===== config.mk =====
export PLATFORM = asap7
export DESIGN_NAME = xtea_sched
export DESIGN_NICKNAME = d
export VERILOG_FILES = /design/src/rtl/xtea_pkg.sv /design/src/rtl/rr_arbiter.sv /design/src/rtl/xtea_sched.sv
export SDC_FILE = /design/constraint.sdc
export NUM_CORES = 1
export LEC_CHECK = 0
export CAP_MARGIN = 20
export CORE_AREA = 1.5 1.5 36.8 37
export CORNER = TC
export DETAILED_ROUTE_END_ITERATION = 10
export DIE_AREA = 0 0 38.3 38.5
export DONT_BUFFER_PORTS = 1
export PLACE_DENSITY = 0.39
export SKIP_CTS_REPAIR_TIMING = 1
export SKIP_LAST_GASP = 1
export SYNTH_ARGS = -nofsm -noshare
export SYNTH_HDL_FRONTEND = slang
export SYNTH_SLANG_ARGS = --single-unit

===== constraint.sdc =====
# times in ps, capacitances in fF
create_clock -name clk -period 620 [get_ports clk]
set_input_delay 31 -clock clk [delete_from_list [all_inputs] [get_ports clk]]
set_output_delay 31 -clock clk [all_outputs]
set_load 2 [all_outputs]

===== src/rtl/xtea_pkg.sv =====
// rtl/xtea_pkg.sv - shared types and widths for the XTEA request scheduler
package xtea_pkg;

  localparam int XTEA_BLK_W = 64;
  localparam int XTEA_KEY_W = 128;

  typedef enum logic [1:0] {
    IDLE  = 2'd0,
    ISSUE = 2'd1,
    WAIT  = 2'd2,
    RESP  = 2'd3
  } sched_state_t;

endpackage


===== src/rtl/rr_arbiter.sv =====
// rtl/rr_arbiter.sv - combinational round-robin picker, searches upward from ptr+1
module rr_arbiter #(
  parameter int NREQ = 4,
  parameter int IW   = $clog2(NREQ)
) (
  input  logic [NREQ-1:0] req_i,
  input  logic [IW-1:0]   ptr_i,
  output logic [NREQ-1:0] gnt_o,
  output logic [IW-1:0]   idx_o,
  output logic            any_o
);

  logic [IW-1:0] cand;

  always_comb begin
    gnt_o = '0;
    idx_o = '0;
    any_o = 1'b0;
    cand  = '0;
    // i = NREQ wraps back to ptr itself, so the last winner is considered last
    for (int i = 1; i <= NREQ; i++) begin
      cand = IW'((int'(ptr_i) + i) % NREQ);
      if (!any_o && req_i[cand]) begin
        any_o       = 1'b1;
        idx_o       = cand;
        gnt_o[cand] = 1'b1;
      end
    end
  end

endmodule


===== src/rtl/xtea_sched.sv =====
// rtl/xtea_sched.sv - round-robin scheduler sharing one iterative XTEA core
// Optional watchdog abort: define XTEA_SCHED_TIMEOUT_EN.
module xtea_sched
  import xtea_pkg::*;
#(
  parameter int NREQ    = 4,
  parameter int TIMEOUT = 64
) (
  input  logic                         clk,
  input  logic                         reset,
  input  logic [NREQ-1:0]              req_valid,
  output logic [NREQ-1:0]              req_ready,
  input  logic [NREQ*XTEA_BLK_W-1:0]   req_data,
  input  logic [NREQ*XTEA_KEY_W-1:0]   req_key,
  output logic                         rsp_valid,
  input  logic                         rsp_ready,
  output logic [$clog2(NREQ)-1:0]      rsp_id,
  output logic [XTEA_BLK_W-1:0]        rsp_data,
  output logic                         rsp_err,
  output logic                         core_start,
  output logic [XTEA_BLK_W-1:0]        core_in,
  output logic [XTEA_KEY_W-1:0]        core_key,
  input  logic                         core_done,
  input  logic [XTEA_BLK_W-1:0]        core_out
);

  localparam int IW = $clog2(NREQ);

  sched_state_t          state_q, state_d;
  logic [IW-1:0]         ptr_q, ptr_d;
  logic [IW-1:0]         idx_q, idx_d;
  logic [XTEA_BLK_W-1:0] blk_q, blk_d;
  logic [XTEA_KEY_W-1:0] key_q, key_d;
  logic [XTEA_BLK_W-1:0] rdata_q, rdata_d;
  logic                  err_d;

  logic [NREQ-1:0]       arb_gnt;
  logic [IW-1:0]         arb_idx;
  logic                  arb_any;

  rr_arbiter #(
    .NREQ (NREQ),
    .IW   (IW)
  ) u_arb (
    .req_i (req_valid),
    .ptr_i (ptr_q),
    .gnt_o (arb_gnt),
    .idx_o (arb_idx),
    .any_o (arb_any)
  );

`ifdef XTEA_SCHED_TIMEOUT_EN
  localparam int CW = $clog2(TIMEOUT + 1);

  logic [CW-1:0] cnt_q, cnt_d;
  logic          err_q;
`endif

  always_comb begin
    state_d = state_q;
    ptr_d   = ptr_q;
    idx_d   = idx_q;
    blk_d   = blk_q;
    key_d   = key_q;
    rdata_d = rdata_q;
`ifdef XTEA_SCHED_TIMEOUT_EN
    cnt_d   = cnt_q;
    err_d   = err_q;
`else
    err_d   = 1'b0;
`endif
    case (state_q)
      IDLE: begin
        if (arb_any) begin
          idx_d   = arb_idx;
          blk_d   = req_data[int'(arb_idx)*XTEA_BLK_W +: XTEA_BLK_W];
          key_d   = req_key[int'(arb_idx)*XTEA_KEY_W +: XTEA_KEY_W];
          state_d = ISSUE;
        end
      end
      ISSUE: begin
`ifdef XTEA_SCHED_TIMEOUT_EN
        cnt_d   = '0;
`endif
        state_d = WAIT;
      end
      WAIT: begin
        // a done arriving in the same cycle as the watchdog limit still wins
        if (core_done) begin
          rdata_d = core_out;
          err_d   = 1'b0;
          state_d = RESP;
`ifdef XTEA_SCHED_TIMEOUT_EN
        end else if (cnt_q == CW'(TIMEOUT - 1)) begin
          rdata_d = '0;
          err_d   = 1'b1;
          state_d = RESP;
        end else begin
          cnt_d   = cnt_q + 1'b1;
`endif
        end
      end
      RESP: begin
        if (rsp_ready) begin
          ptr_d   = idx_q;
          state_d = IDLE;
        end
      end
      default: state_d = IDLE;
    endcase
  end

  always_ff @(posedge clk) begin
    if (reset) begin
      state_q <= IDLE;
      ptr_q   <= IW'(NREQ - 1);
      idx_q   <= '0;
      blk_q   <= '0;
      key_q   <= '0;
      rdata_q <= '0;
    end else begin
      state_q <= state_d;
      ptr_q   <= ptr_d;
      idx_q   <= idx_d;
      blk_q   <= blk_d;
      key_q   <= key_d;
      rdata_q <= rdata_d;
    end
  end

`ifdef XTEA_SCHED_TIMEOUT_EN
  always_ff @(posedge clk) begin
    if (reset) begin
      cnt_q <= '0;
      err_q <= 1'b0;
    end else begin
      cnt_q <= cnt_d;
      err_q <= err_d;
    end
  end

  assign rsp_err = err_q;
`else
  // without the watchdog the limit and the abort flag have no role
  logic unused_timeout;
  assign unused_timeout = (^TIMEOUT) ^ err_d;
  assign rsp_err        = 1'b0;
`endif

  assign req_ready  = (state_q == IDLE && !reset) ? arb_gnt : '0;
  assign core_start = (state_q == ISSUE);
  assign rsp_valid  = (state_q == RESP);
  assign rsp_id     = idx_q;
  assign rsp_data   = rdata_q;
  assign core_in    = blk_q;
  assign core_key   = key_q;

endmodule


==> flow_summary.ini, run 1 <==
[run_status]
run_status = finished, violations left
failed_checks = negative hold slack

[cells_and_area]
n_antenna_cell = 0
multi_input_comb_area_um2 = 180.7
n_fill_cell = 5600
ff_latch_area_um2 = 76.41
post_route_cells_drive_above_1_share_pct = 48.87
syn_to_final_growth_pct = 12.82
fin_nets = 3578
postLayoutCellArea_um2 = 331.0

[synthesis]
synth_largest_type_area_fraction_pct = 26.04
synthesized_instance_count = 2474
yosys.area_share.simple_pct = 20.75
synth.yosys.warnings = 1
synth.most_common_cell = OA211x2_ASAP7_75t_R
syn-cell-area_um2 = 293.4
main_combinational_cell_family_by_area_after_synthesis = compound AO/OA/AOI/OAI gates
async_flop_share_pct = 0
synth_top_cells_by_count = OA211x2_ASAP7_75t_R, AO221x1_ASAP7_75t_R, BUFx2_ASAP7_75t_R, INVx1_ASAP7_75t_R, DFFHQNx1_ASAP7_75t_R
synth.top_cells.by_area = DFFHQNx1_ASAP7_75t_R, AO221x1_ASAP7_75t_R, OA211x2_ASAP7_75t_R
number_of_register_bits_inferred_by_synthesis = 262
yosysSeqAreaShare_pct = 26.04
yosys.area_share.adder_pct = 0
synth.lib_cells_used.distinct = 27
synth-compound-area-share_pct = 40.80
postSynthAreaPerCell_um2 = 0.1186
postSynthNetCount = 3314
netlist.top_cell.by_area = DFFHQNx1_ASAP7_75t_R
synth-main-ff-cell = DFFHQNx1_ASAP7_75t_R
synth-xor-area-share_pct = 0

[sta]
fin_crit_ps = 512.8
setup_violations = 0
hold_violations = 195
max_freq_mhz = 1950
grt_setup_unrepaired = false
timing.final.crit_share_pct = 82.71
worst_pin_slew_ps = 276.2
max_slew_margin_pct = 13.70
worst_hold_slack_ps = -50.38
finalSetupTns_ps = 0
fin_worst_skew_ps = 9.746
maxSlewViolCount = 0

[global_routing]
vias_in_the_first_global_route = 22290
grt_pass1_wl_um = 18330
grt_remaining_overflow = 0
largest_net_degree_at_the_start_of_global_routing = 129
grt.total_usage_pct = 10.67

[route]
first_iteration_detailed_routing_drc_count = 1287
wl_per_cell_um = 4.683
detail-route-antenna-nets = 0
drt_pass1_iterations = 6
viasPerCell = 9.317
routed-via-count = 28680
route.detailed.drc = 0
detail_route.wirelength_um = 14410

[clock_network]
tritoncts = done
cts_root_buffer = BUFx8_ASAP7_75t_R
cts.sinks = 262
clock_insertion_delay_at_the_later_pin_of_the_skew_report_ps = 94
cts-root-to-sink-buffers = 3
cts-htree-levels = 1
cts_buffers = 19
cts.clk_slew.worst_paths_ps = 19

[worst_setup_path]
worst_setup_path_start_kind = register
worst-path-max-fanout = 102
worst_ep_required_time_ps = 704
worst_ep_arrival_time_ps = 597
crit_path_end_kind = register
path_class = register to register

[floorplan]
fp.dieArea_um2 = 1475
core.rowCount = 131
dieWidth_um = 38.30
core_um2 = 1247
floorplan.io_pins = 1105
start_util_pct = 23.53
die_h_um = 38.50

[placed_design]
gp_congestion = 0.6169
placed_instance_area_um2 = 283.9
place.detailed.hpwl_um = 10680
place.port_buffers = 0

[power]
vdd_ir_drop_max_uv = 1881
power_density_nw_per_um2 = 5412
power.leakage_nw = 286.7

[run]
cap_violations = 0

[hold_path]
worstHoldPathType = input port to register
## critical path, cell delays in order (launching register included)
cell and delay [ps]:
DFFHQNx2_ASAP7_75t_R 74, BUFx6f_ASAP7_75t_R 49, INVx2_ASAP7_75t_R 101, BUFx10_ASAP7_75t_R 65, AND2x2_ASAP7_75t_R 44, AO221x1_ASAP7_75t_R 31, OA21x2_ASAP7_75t_R 25, AO221x1_ASAP7_75t_R 30
BUFx2_ASAP7_75t_R 19
## area by class of cell
class | instances | share of cell area [%]
multi-input cells | 1629 | 54.57
flip-flops and latches | 262 | 23.08
repair buffers | 561 | 13.46
inverters | 264 | 3.501
well taps | 328 | 2.889
clock buffers | 24 | 2.048
clock inverters | 9 | 0.4360
tie cells | 1 | 0.01321
## logic make-up (layout without fill, tap and decap cells)
group	count (synthesis)	in the layout
AO/OA/AOI/OAI	951	951
buffers and inverters	582	858
flip-flops	262	262
other	1	1
AND/OR/NAND/NOR	678	678
## metrics by stage
| step | worst slack, ps | hold WS, ps | cells | power, mW | util (%) |
|---|---|---|---|---|---|
| after floorplan | 323.2 | 45.19 | 2474 | 1.154 | - |
| after global routing | 92.84 | -54.29 | 3078 | 1.846 | 26.54 |
| after detailed placement | 156.7 | 50.68 | 2528 | 1.233 | 22.77 |
| final | 107.2 | -50.38 | 3078 | 1.792 | 26.54 |
| after global placement | 161.2 | 47.82 | 2528 | 1.230 | 22.77 |
| after CTS | 128.6 | -65.53 | 2561 | 1.689 | 23.42 |
## worst paths after layout
path / from / to / slack [ps] / depth (start not counted)
worst min-delay path: reset / ptr_q[1] / -50 / 2
worst max-delay path: ptr_q[1] / core_key[50] / 107 / 8
worst min register to register: core_in[12] / core_in[12] / 73 / 2
worst max register to register: ptr_q[1] / core_key[50] / 107 / 8
## state kept, by name (all words and copies together), names as in the netlist
register / cells
core_in: 64
core_key: 128
ptr_q: 2
rsp_data: 64
rsp_id: 2
state_q: 2
## layout by cell type, fill, tap and decap left out, drive strengths merged
| master | instances |
|---|---|
| BUF | 585 |
| OA211 | 304 |
| AO221 | 295 |
| INV | 271 |
| DFFHQN | 262 |
| AND3 | 205 |
| AND2 | 196 |
| OA21 | 146 |
| AO21 | 104 |
| OR3 | 90 |
| NAND2 | 78 |
| NOR2 | 57 |
| AO32 | 51 |
| AND4 | 47 |
| AO211 | 45 |
| OR2 | 5 |
| AOI21 | 2 |
| AO22 | 2 |
| CKINVDC | 2 |
| AOI221 | 1 |
| OAI21 | 1 |
| TIELO | 1 |
## per-layer routing
| layer | track usage, % | routed length [um] | vias up |
|---|---|---|---|
| M1 | - | - | 9761 |
| M2 | 20.49 | 4652 | 15160 |
| M3 | 17.54 | 5629 | 3018 |
| M4 | 9.717 | 2785 | 708 |
| M5 | 5.392 | 1275 | 24 |
| M6 | 0.4890 | 70 | 6 |
| M7 | 0 | 0 | - |
## power by group
| group | total [mW] | switching, mW | internal [mW] |
|---|---|---|---|
| registers | 0.647 | 0.0322 | 0.615 |
| logic | 0.680 | 0.353 | 0.327 |
| clock network | 0.464 | 0.222 | 0.242 |
| total | 1.79 | 0.607 | 1.18 |
(Power assumes the default switching activity.)
==> inputs of run 2 (changes only) <==
Settings changed: CORE_AREA 1.5 1.5 36.8 37 to 1.5 1.5 36.7 36.9, DIE_AREA 0 0 38.3 38.5 to 0 0 38.2 38.4, PLACE_DENSITY 0.39 to 0.41.
Clock period 620 ps to 450 ps, I/O delays scaled along.
==> flow_summary.ini, run 2 (same netlist as run 1, synthesis figures left out) <==
[route]
detail-route-antenna-nets = 0
route.detailed.drc = 0
wl_m4_um = 2891
drt_pass1_iterations = 5
first_iteration_detailed_routing_drc_count = 1235
dr_wl_m3_um = 5626
routedLengthm2_um = 4312
viasPerCell = 9.172
routed-via-count = 28540
detail_route.wirelength_um = 14310
wl_per_cell_um = 4.598

[worst_setup_path]
ff2ff_path_depth = 8
crit-reg2reg-capture = core_key[58]
worst_ep_required_time_ps = 538
crit_path_end_kind = register
worst_ep_arrival_time_ps = 521
path_class = register to register
worst-path-max-fanout = 98
worst_setup_path_start_kind = register
crit_path_top_delay_cell = DFFHQNx1_ASAP7_75t_R
crit-reg2reg-launch = ptr_q[0]
critPathMaxStageDelay_ps = 88
crit_chain = NAND2x1 > OA211x2 > BUFx6f > OA211x2 > AO21x1 > BUFx2 > AO221x1 > BUFx2
r2r_setup_slack_ps = 16

[placed_design]
place.detailed.hpwl_um = 10760
placed_cells = 2554
placed_instance_area_um2 = 286.3
dp_slack_ps = 51.22
place.port_buffers = 0
gp_congestion = 0.6031

[global_routing]
largest_net_degree_at_the_start_of_global_routing = 115
vias_in_the_first_global_route = 22470
grt.total_usage_pct = 10.68
grt_pass1_wl_um = 18340
grt_remaining_overflow = 0

[sta]
timing.final.crit_share_pct = 96.36
maxSlewViolCount = 0
fin_crit_ps = 433.6
layout_setup_ws_ps = 16.38
worst_hold_slack_ps = -48.35
worst_pin_slew_ps = 288.2
setup_violations = 0
fin_worst_skew_ps = 11.30
max_freq_mhz = 2306
max_slew_margin_pct = 9.941
hold_violations = 227
finalSetupTns_ps = 0
grt_setup_unrepaired = false

[hold_path]
worstHoldStart = req_key[412]
hold_end = core_key[28]
worstHoldPathType = input port to register
hold_path_depth = 2

[floorplan]
core_um2 = 1234
die_h_um = 38.40
start_util_pct = 23.78
core.rowCount = 130
floorplan.io_pins = 1105
dieWidth_um = 38.20
fp.dieArea_um2 = 1467

[run_status]
failed_checks = negative hold slack
run_status = finished, violations left

[clock_network]
cts-htree-levels = 1
cts.clk_slew.worst_paths_ps = 17
cts.sinks = 262
tritoncts = done
clock_insertion_delay_at_the_later_pin_of_the_skew_report_ps = 96
cts_buffers = 19
cts-root-to-sink-buffers = 3
cts_root_buffer = BUFx8_ASAP7_75t_R

[power]
vdd_ir_drop_max_uv = 2307
power_density_nw_per_um2 = 7496
power.leakage_nw = 292.2

[run]
cap_violations = 0

[cells_and_area]
n_antenna_cell = 0
largest_reg_flops = 128
finalCoreUtilization_pct = 27.14
n_fill_cell = 5505
fin_nets = 3613
mostFrequentLayoutCell = BUFx2_ASAP7_75t_R
syn_to_final_growth_pct = 14.12
layout.cells.non_filler = 3112
leading_cell_types_in_the_layout_fill_and_taps_excluded = BUFx2_ASAP7_75t_R, OA211x2_ASAP7_75t_R, AO221x1_ASAP7_75t_R
postLayoutCellArea_um2 = 334.8
post_route_cells_drive_above_1_share_pct = 49.53
multi_input_comb_area_um2 = 180.7
ff_latch_area_um2 = 76.43
-- run 2: cell count changes in the layout (fill, tap and decap cells not counted), moves of 2 or more --
cell / delta
BUFx3_ASAP7_75t_R: +26
BUFx2_ASAP7_75t_R: +7
BUFx24_ASAP7_75t_R: +3
BUFx4f_ASAP7_75t_R: +3
INVx6_ASAP7_75t_R: -3
BUFx6f_ASAP7_75t_R: +2
INVx5_ASAP7_75t_R: -2
-- run 2: final cells by class --
class / count / share of cell area (%)
inverter: 264 / 3.462
sequential: 262 / 22.83
clock buffer: 29 / 2.486
multi-input combinational: 1629 / 53.95
timing repair buffer: 596 / 14.19
tap: 326 / 2.839
tie: 1 / 0.01306
clock inverter: 5 / 0.2264
-- run 2: per-stage QoR --
step | power [mW] | hold slack (ps)
finish | 2.510 | -48.35
floorplan | 1.590 | 36.69
global route | 2.586 | -59.04
CTS | 2.382 | -74.90
detailed placement | 1.696 | 42.15
global placement | 1.692 | 42.29
-- run 2: power by group --
part / switching, mW / leakage [nW] / internal [mW]
Combinational: 0.475 / 220 / 0.446
Sequential: 0.0441 / 59.0 / 0.848
Clock: 0.298 / 13.7 / 0.400
-- run 2: how the worst max path moves through the flow --
stage,startpoint,to,cells after the start
after global routing,ptr_q[0],core_key[43],6
after floorplan,ptr_q[0],core_key[28],8
final,ptr_q[0],core_key[58],8
after CTS,ptr_q[0],core_key[10],6
after detailed placement,ptr_q[0],core_in[63],6
after global placement,ptr_q[0],core_key[12],6
-- run 2: worst max-delay path, delay by kind of cell (launching register included) --
family | cells | cell delay, ps
AOI/OAI and AO/OA | 4 | 178
buffers and inverters | 3 | 73
and+or+nand+nor | 1 | 19
DFF | 1 | 88
-- run 2: routing by layer --
layer  vias up  GRT usage (%)  share of wire, %
M1        9832              -                 -
M2       14830          19.52                30
M3        3138          17.39                39
M4         715          10.09                20
M5          20          6.243               9.7
M6           8         0.6483              0.62
M7           -              0                 0
==> inputs of run 3 (changes only) <==
Settings changed: CORE_AREA 1.5 1.5 36.7 36.9 to 1.5 1.5 36.2 36.4, DIE_AREA 0 0 38.2 38.4 to 0 0 37.7 37.9, PLACE_DENSITY 0.41 to 0.49, RECOVER_POWER set to 50, SYNTH_HIERARCHICAL set to 1, SYNTH_MINIMUM_KEEP_SIZE set to 0.
==> flow_summary.ini, run 3 <==
[run_status]
run_status = finished, violations left
failed_checks = negative hold slack

[route]
drt_pass1_iterations = 4
wl_per_cell_um = 3.452
first_iteration_detailed_routing_drc_count = 580
dr_wl_m3_um = 4391
detail_route.wirelength_um = 11070
wl_m4_um = 1730
detail-route-antenna-nets = 0
route.detailed.drc = 0
routedLengthm2_um = 3527
viasPerCell = 7.225
routed-via-count = 23160

[clock_network]
cts-htree-levels = 1
cts.sinks = 262
cts-root-to-sink-buffers = 3
cts_root_buffer = BUFx8_ASAP7_75t_R
cts_buffers = 18
clock_insertion_delay_at_the_later_pin_of_the_skew_report_ps = 93
tritoncts = done
cts.clk_slew.worst_paths_ps = 17

[floorplan]
core_um2 = 1198
dieWidth_um = 37.70
die_h_um = 37.90
core.rowCount = 128
floorplan.io_pins = 1105
fp.dieArea_um2 = 1429
start_util_pct = 21.11

[global_routing]
largest_net_degree_at_the_start_of_global_routing = 129
grt_pass1_wl_um = 14130
vias_in_the_first_global_route = 18720
grt_remaining_overflow = 0
grt.total_usage_pct = 8.463

[power]
vdd_ir_drop_max_uv = 2604
power_density_nw_per_um2 = 7687
power_mw = 2.301
power.leakage_nw = 270.3

[hold_path]
worstHoldStart = req_data[189]
hold_end = core_in[61]
worstHoldPathType = input port to register
hold_path_depth = 4

[cells_and_area]
mostFrequentLayoutCell = INVx1_ASAP7_75t_R
fin_nets = 3714
leading_cell_types_in_the_layout_fill_and_taps_excluded = INVx1_ASAP7_75t_R, BUFx2_ASAP7_75t_R, OA211x2_ASAP7_75t_R
n_antenna_cell = 0
syn_to_final_growth_pct = 18.35
largest_reg_flops = 128
post_route_cells_drive_above_1_share_pct = 45.13

[synthesis]
synthesized_instance_count = 2443
synth_top_cells_by_count = INVx1_ASAP7_75t_R, OA211x2_ASAP7_75t_R, DFFHQNx1_ASAP7_75t_R, NAND2x1_ASAP7_75t_R, AND2x2_ASAP7_75t_R
number_of_register_bits_inferred_by_synthesis = 262
async_flop_share_pct = 0
synth.top_cells.by_area = DFFHQNx1_ASAP7_75t_R, OA211x2_ASAP7_75t_R, INVx1_ASAP7_75t_R
postSynthNetCount = 3283
yosysSeqAreaShare_pct = 30.21
netlist.top_cell.by_area = DFFHQNx1_ASAP7_75t_R
synth.yosys.warnings = 33
synth.most_common_cell = INVx1_ASAP7_75t_R
syn-cell-area_um2 = 252.9
synth_largest_type_area_fraction_pct = 30.21
postSynthAreaPerCell_um2 = 0.1035
synth.lib_cells_used.distinct = 24
synth-main-ff-cell = DFFHQNx1_ASAP7_75t_R

[sta]
setup_violations = 0
worst_pin_slew_ps = 308.6
hold_violations = 245
max_freq_mhz = 2291
fin_worst_skew_ps = 7.822
max_slew_margin_pct = 3.575
maxSlewViolCount = 0
grt_setup_unrepaired = false
finalSetupTns_ps = 0
worst_hold_slack_ps = -30.75
timing.final.crit_share_pct = 97.00
fin_crit_ps = 436.5

[worst_setup_path]
ff2ff_path_depth = 13
worst_ep_arrival_time_ps = 524
crit-reg2reg-capture = core_in[27]
crit-reg2reg-launch = ptr_q[1]
startpoint = ptr_q[1]
crit_path_end_kind = register
worst-path-max-fanout = 65
worst_setup_path_start_kind = register
r2r_setup_slack_ps = 13
path_class = register to register
worst_ep_required_time_ps = 538

[placed_design]
place.detailed.hpwl_um = 8984
gp_congestion = 0.6450
place.port_buffers = 0

[run]
cap_violations = 0
-- run 3: changes by cell type after synthesis, moves of 186 or more --
cell / delta
AND3x1_ASAP7_75t_R: -200
AO221x1_ASAP7_75t_R: -293
BUFx2_ASAP7_75t_R: -199
INVx1_ASAP7_75t_R: +392
NAND2x1_ASAP7_75t_R: +186
OR2x2_ASAP7_75t_R: +188
-- run 3: per-layer routing --
metal / vias to the layer above / track usage, % / share of wire [%]
M3: 1943 / 13.86 / 40
M6: 6 / 0.09866 / 0.12
M5: 10 / 6.497 / 13
M4: 738 / 6.687 / 16
M2: 11790 / 15.45 / 32
M1: 8676 / - / -
M7: - / 0 / 0.018
-- run 3: cell families after synthesis --
| kind of cell | after synthesis | share of synthesized area, % |
|---|---|---|
| other | 1 | 0.01730 |
| DFF | 262 | 30.21 |
| AOI/OAI and AO/OA | 663 | 28.39 |
| buffers and inverters | 851 | 18.33 |
| and+or+nand+nor | 666 | 23.04 |
-- run 3: metrics by stage --
| step | instances | setup WS [ps] | instance area (um2) | utilization [%] | hold WS (ps) |
|---|---|---|---|---|---|
| floorplan | 2443 | 126.6 | 252.9 | - | 41.90 |
| global placement | 2640 | 48.41 | 252.8 | 21.10 | 41.99 |
| detailed placement | 2640 | 43.50 | 252.8 | 21.10 | 42.14 |
| CTS | 2671 | 38.94 | 260.3 | 21.72 | -71.00 |
| global route | 3206 | 2.632 | 299.3 | 24.98 | -36.52 |
| finish | 3206 | 13.50 | 299.3 | 24.98 | -30.75 |
-- run 3: worst max-delay path by stage --
stage / to / slack [ps] / cells after the start
final: core_in[27] / 13 / 13
after global routing: core_key[80] / 3 / 13
after detailed placement: core_key[69] / 43 / 11
after floorplan: core_key[100] / 127 / 11
after CTS: core_in[44] / 39 / 9
after global placement: core_key[99] / 48 / 11
-- run 3: power by group --
group / switching (mW) / internal (mW)
Sequential: 0.0314 / 0.845
Combinational: 0.438 / 0.401
Clock: 0.280 / 0.305
Total: 0.749 / 1.55
-- run 3: final cells by class --
class                   instances  area, um2
well taps                     321      9.360
repair buffers                604      47.08
flip-flops and latches        262      76.40
multi-input cells            1329      130.1
inverters                     658      28.87
clock inverters                 6     0.9914
clock buffers                  25      6.444
tie cells                       1    0.04374
fillers                      5626      898.8
-- run 3: worst max-delay path, stage by stage, from the launching register on --
cell                  delay (ps)
DFFHQNx1_ASAP7_75t_R          55
INVx1_ASAP7_75t_R             38
INVx2_ASAP7_75t_R             17
AO221x1_ASAP7_75t_R           32
AO21x2_ASAP7_75t_R            43
BUFx6f_ASAP7_75t_R            41
NAND2x1_ASAP7_75t_R           34
BUFx2_ASAP7_75t_R             24
OA211x2_ASAP7_75t_R           25
BUFx2_ASAP7_75t_R             19
INVx1_ASAP7_75t_R              7
BUFx2_ASAP7_75t_R             17
AO32x1_ASAP7_75t_R            28
BUFx2_ASAP7_75t_R             20
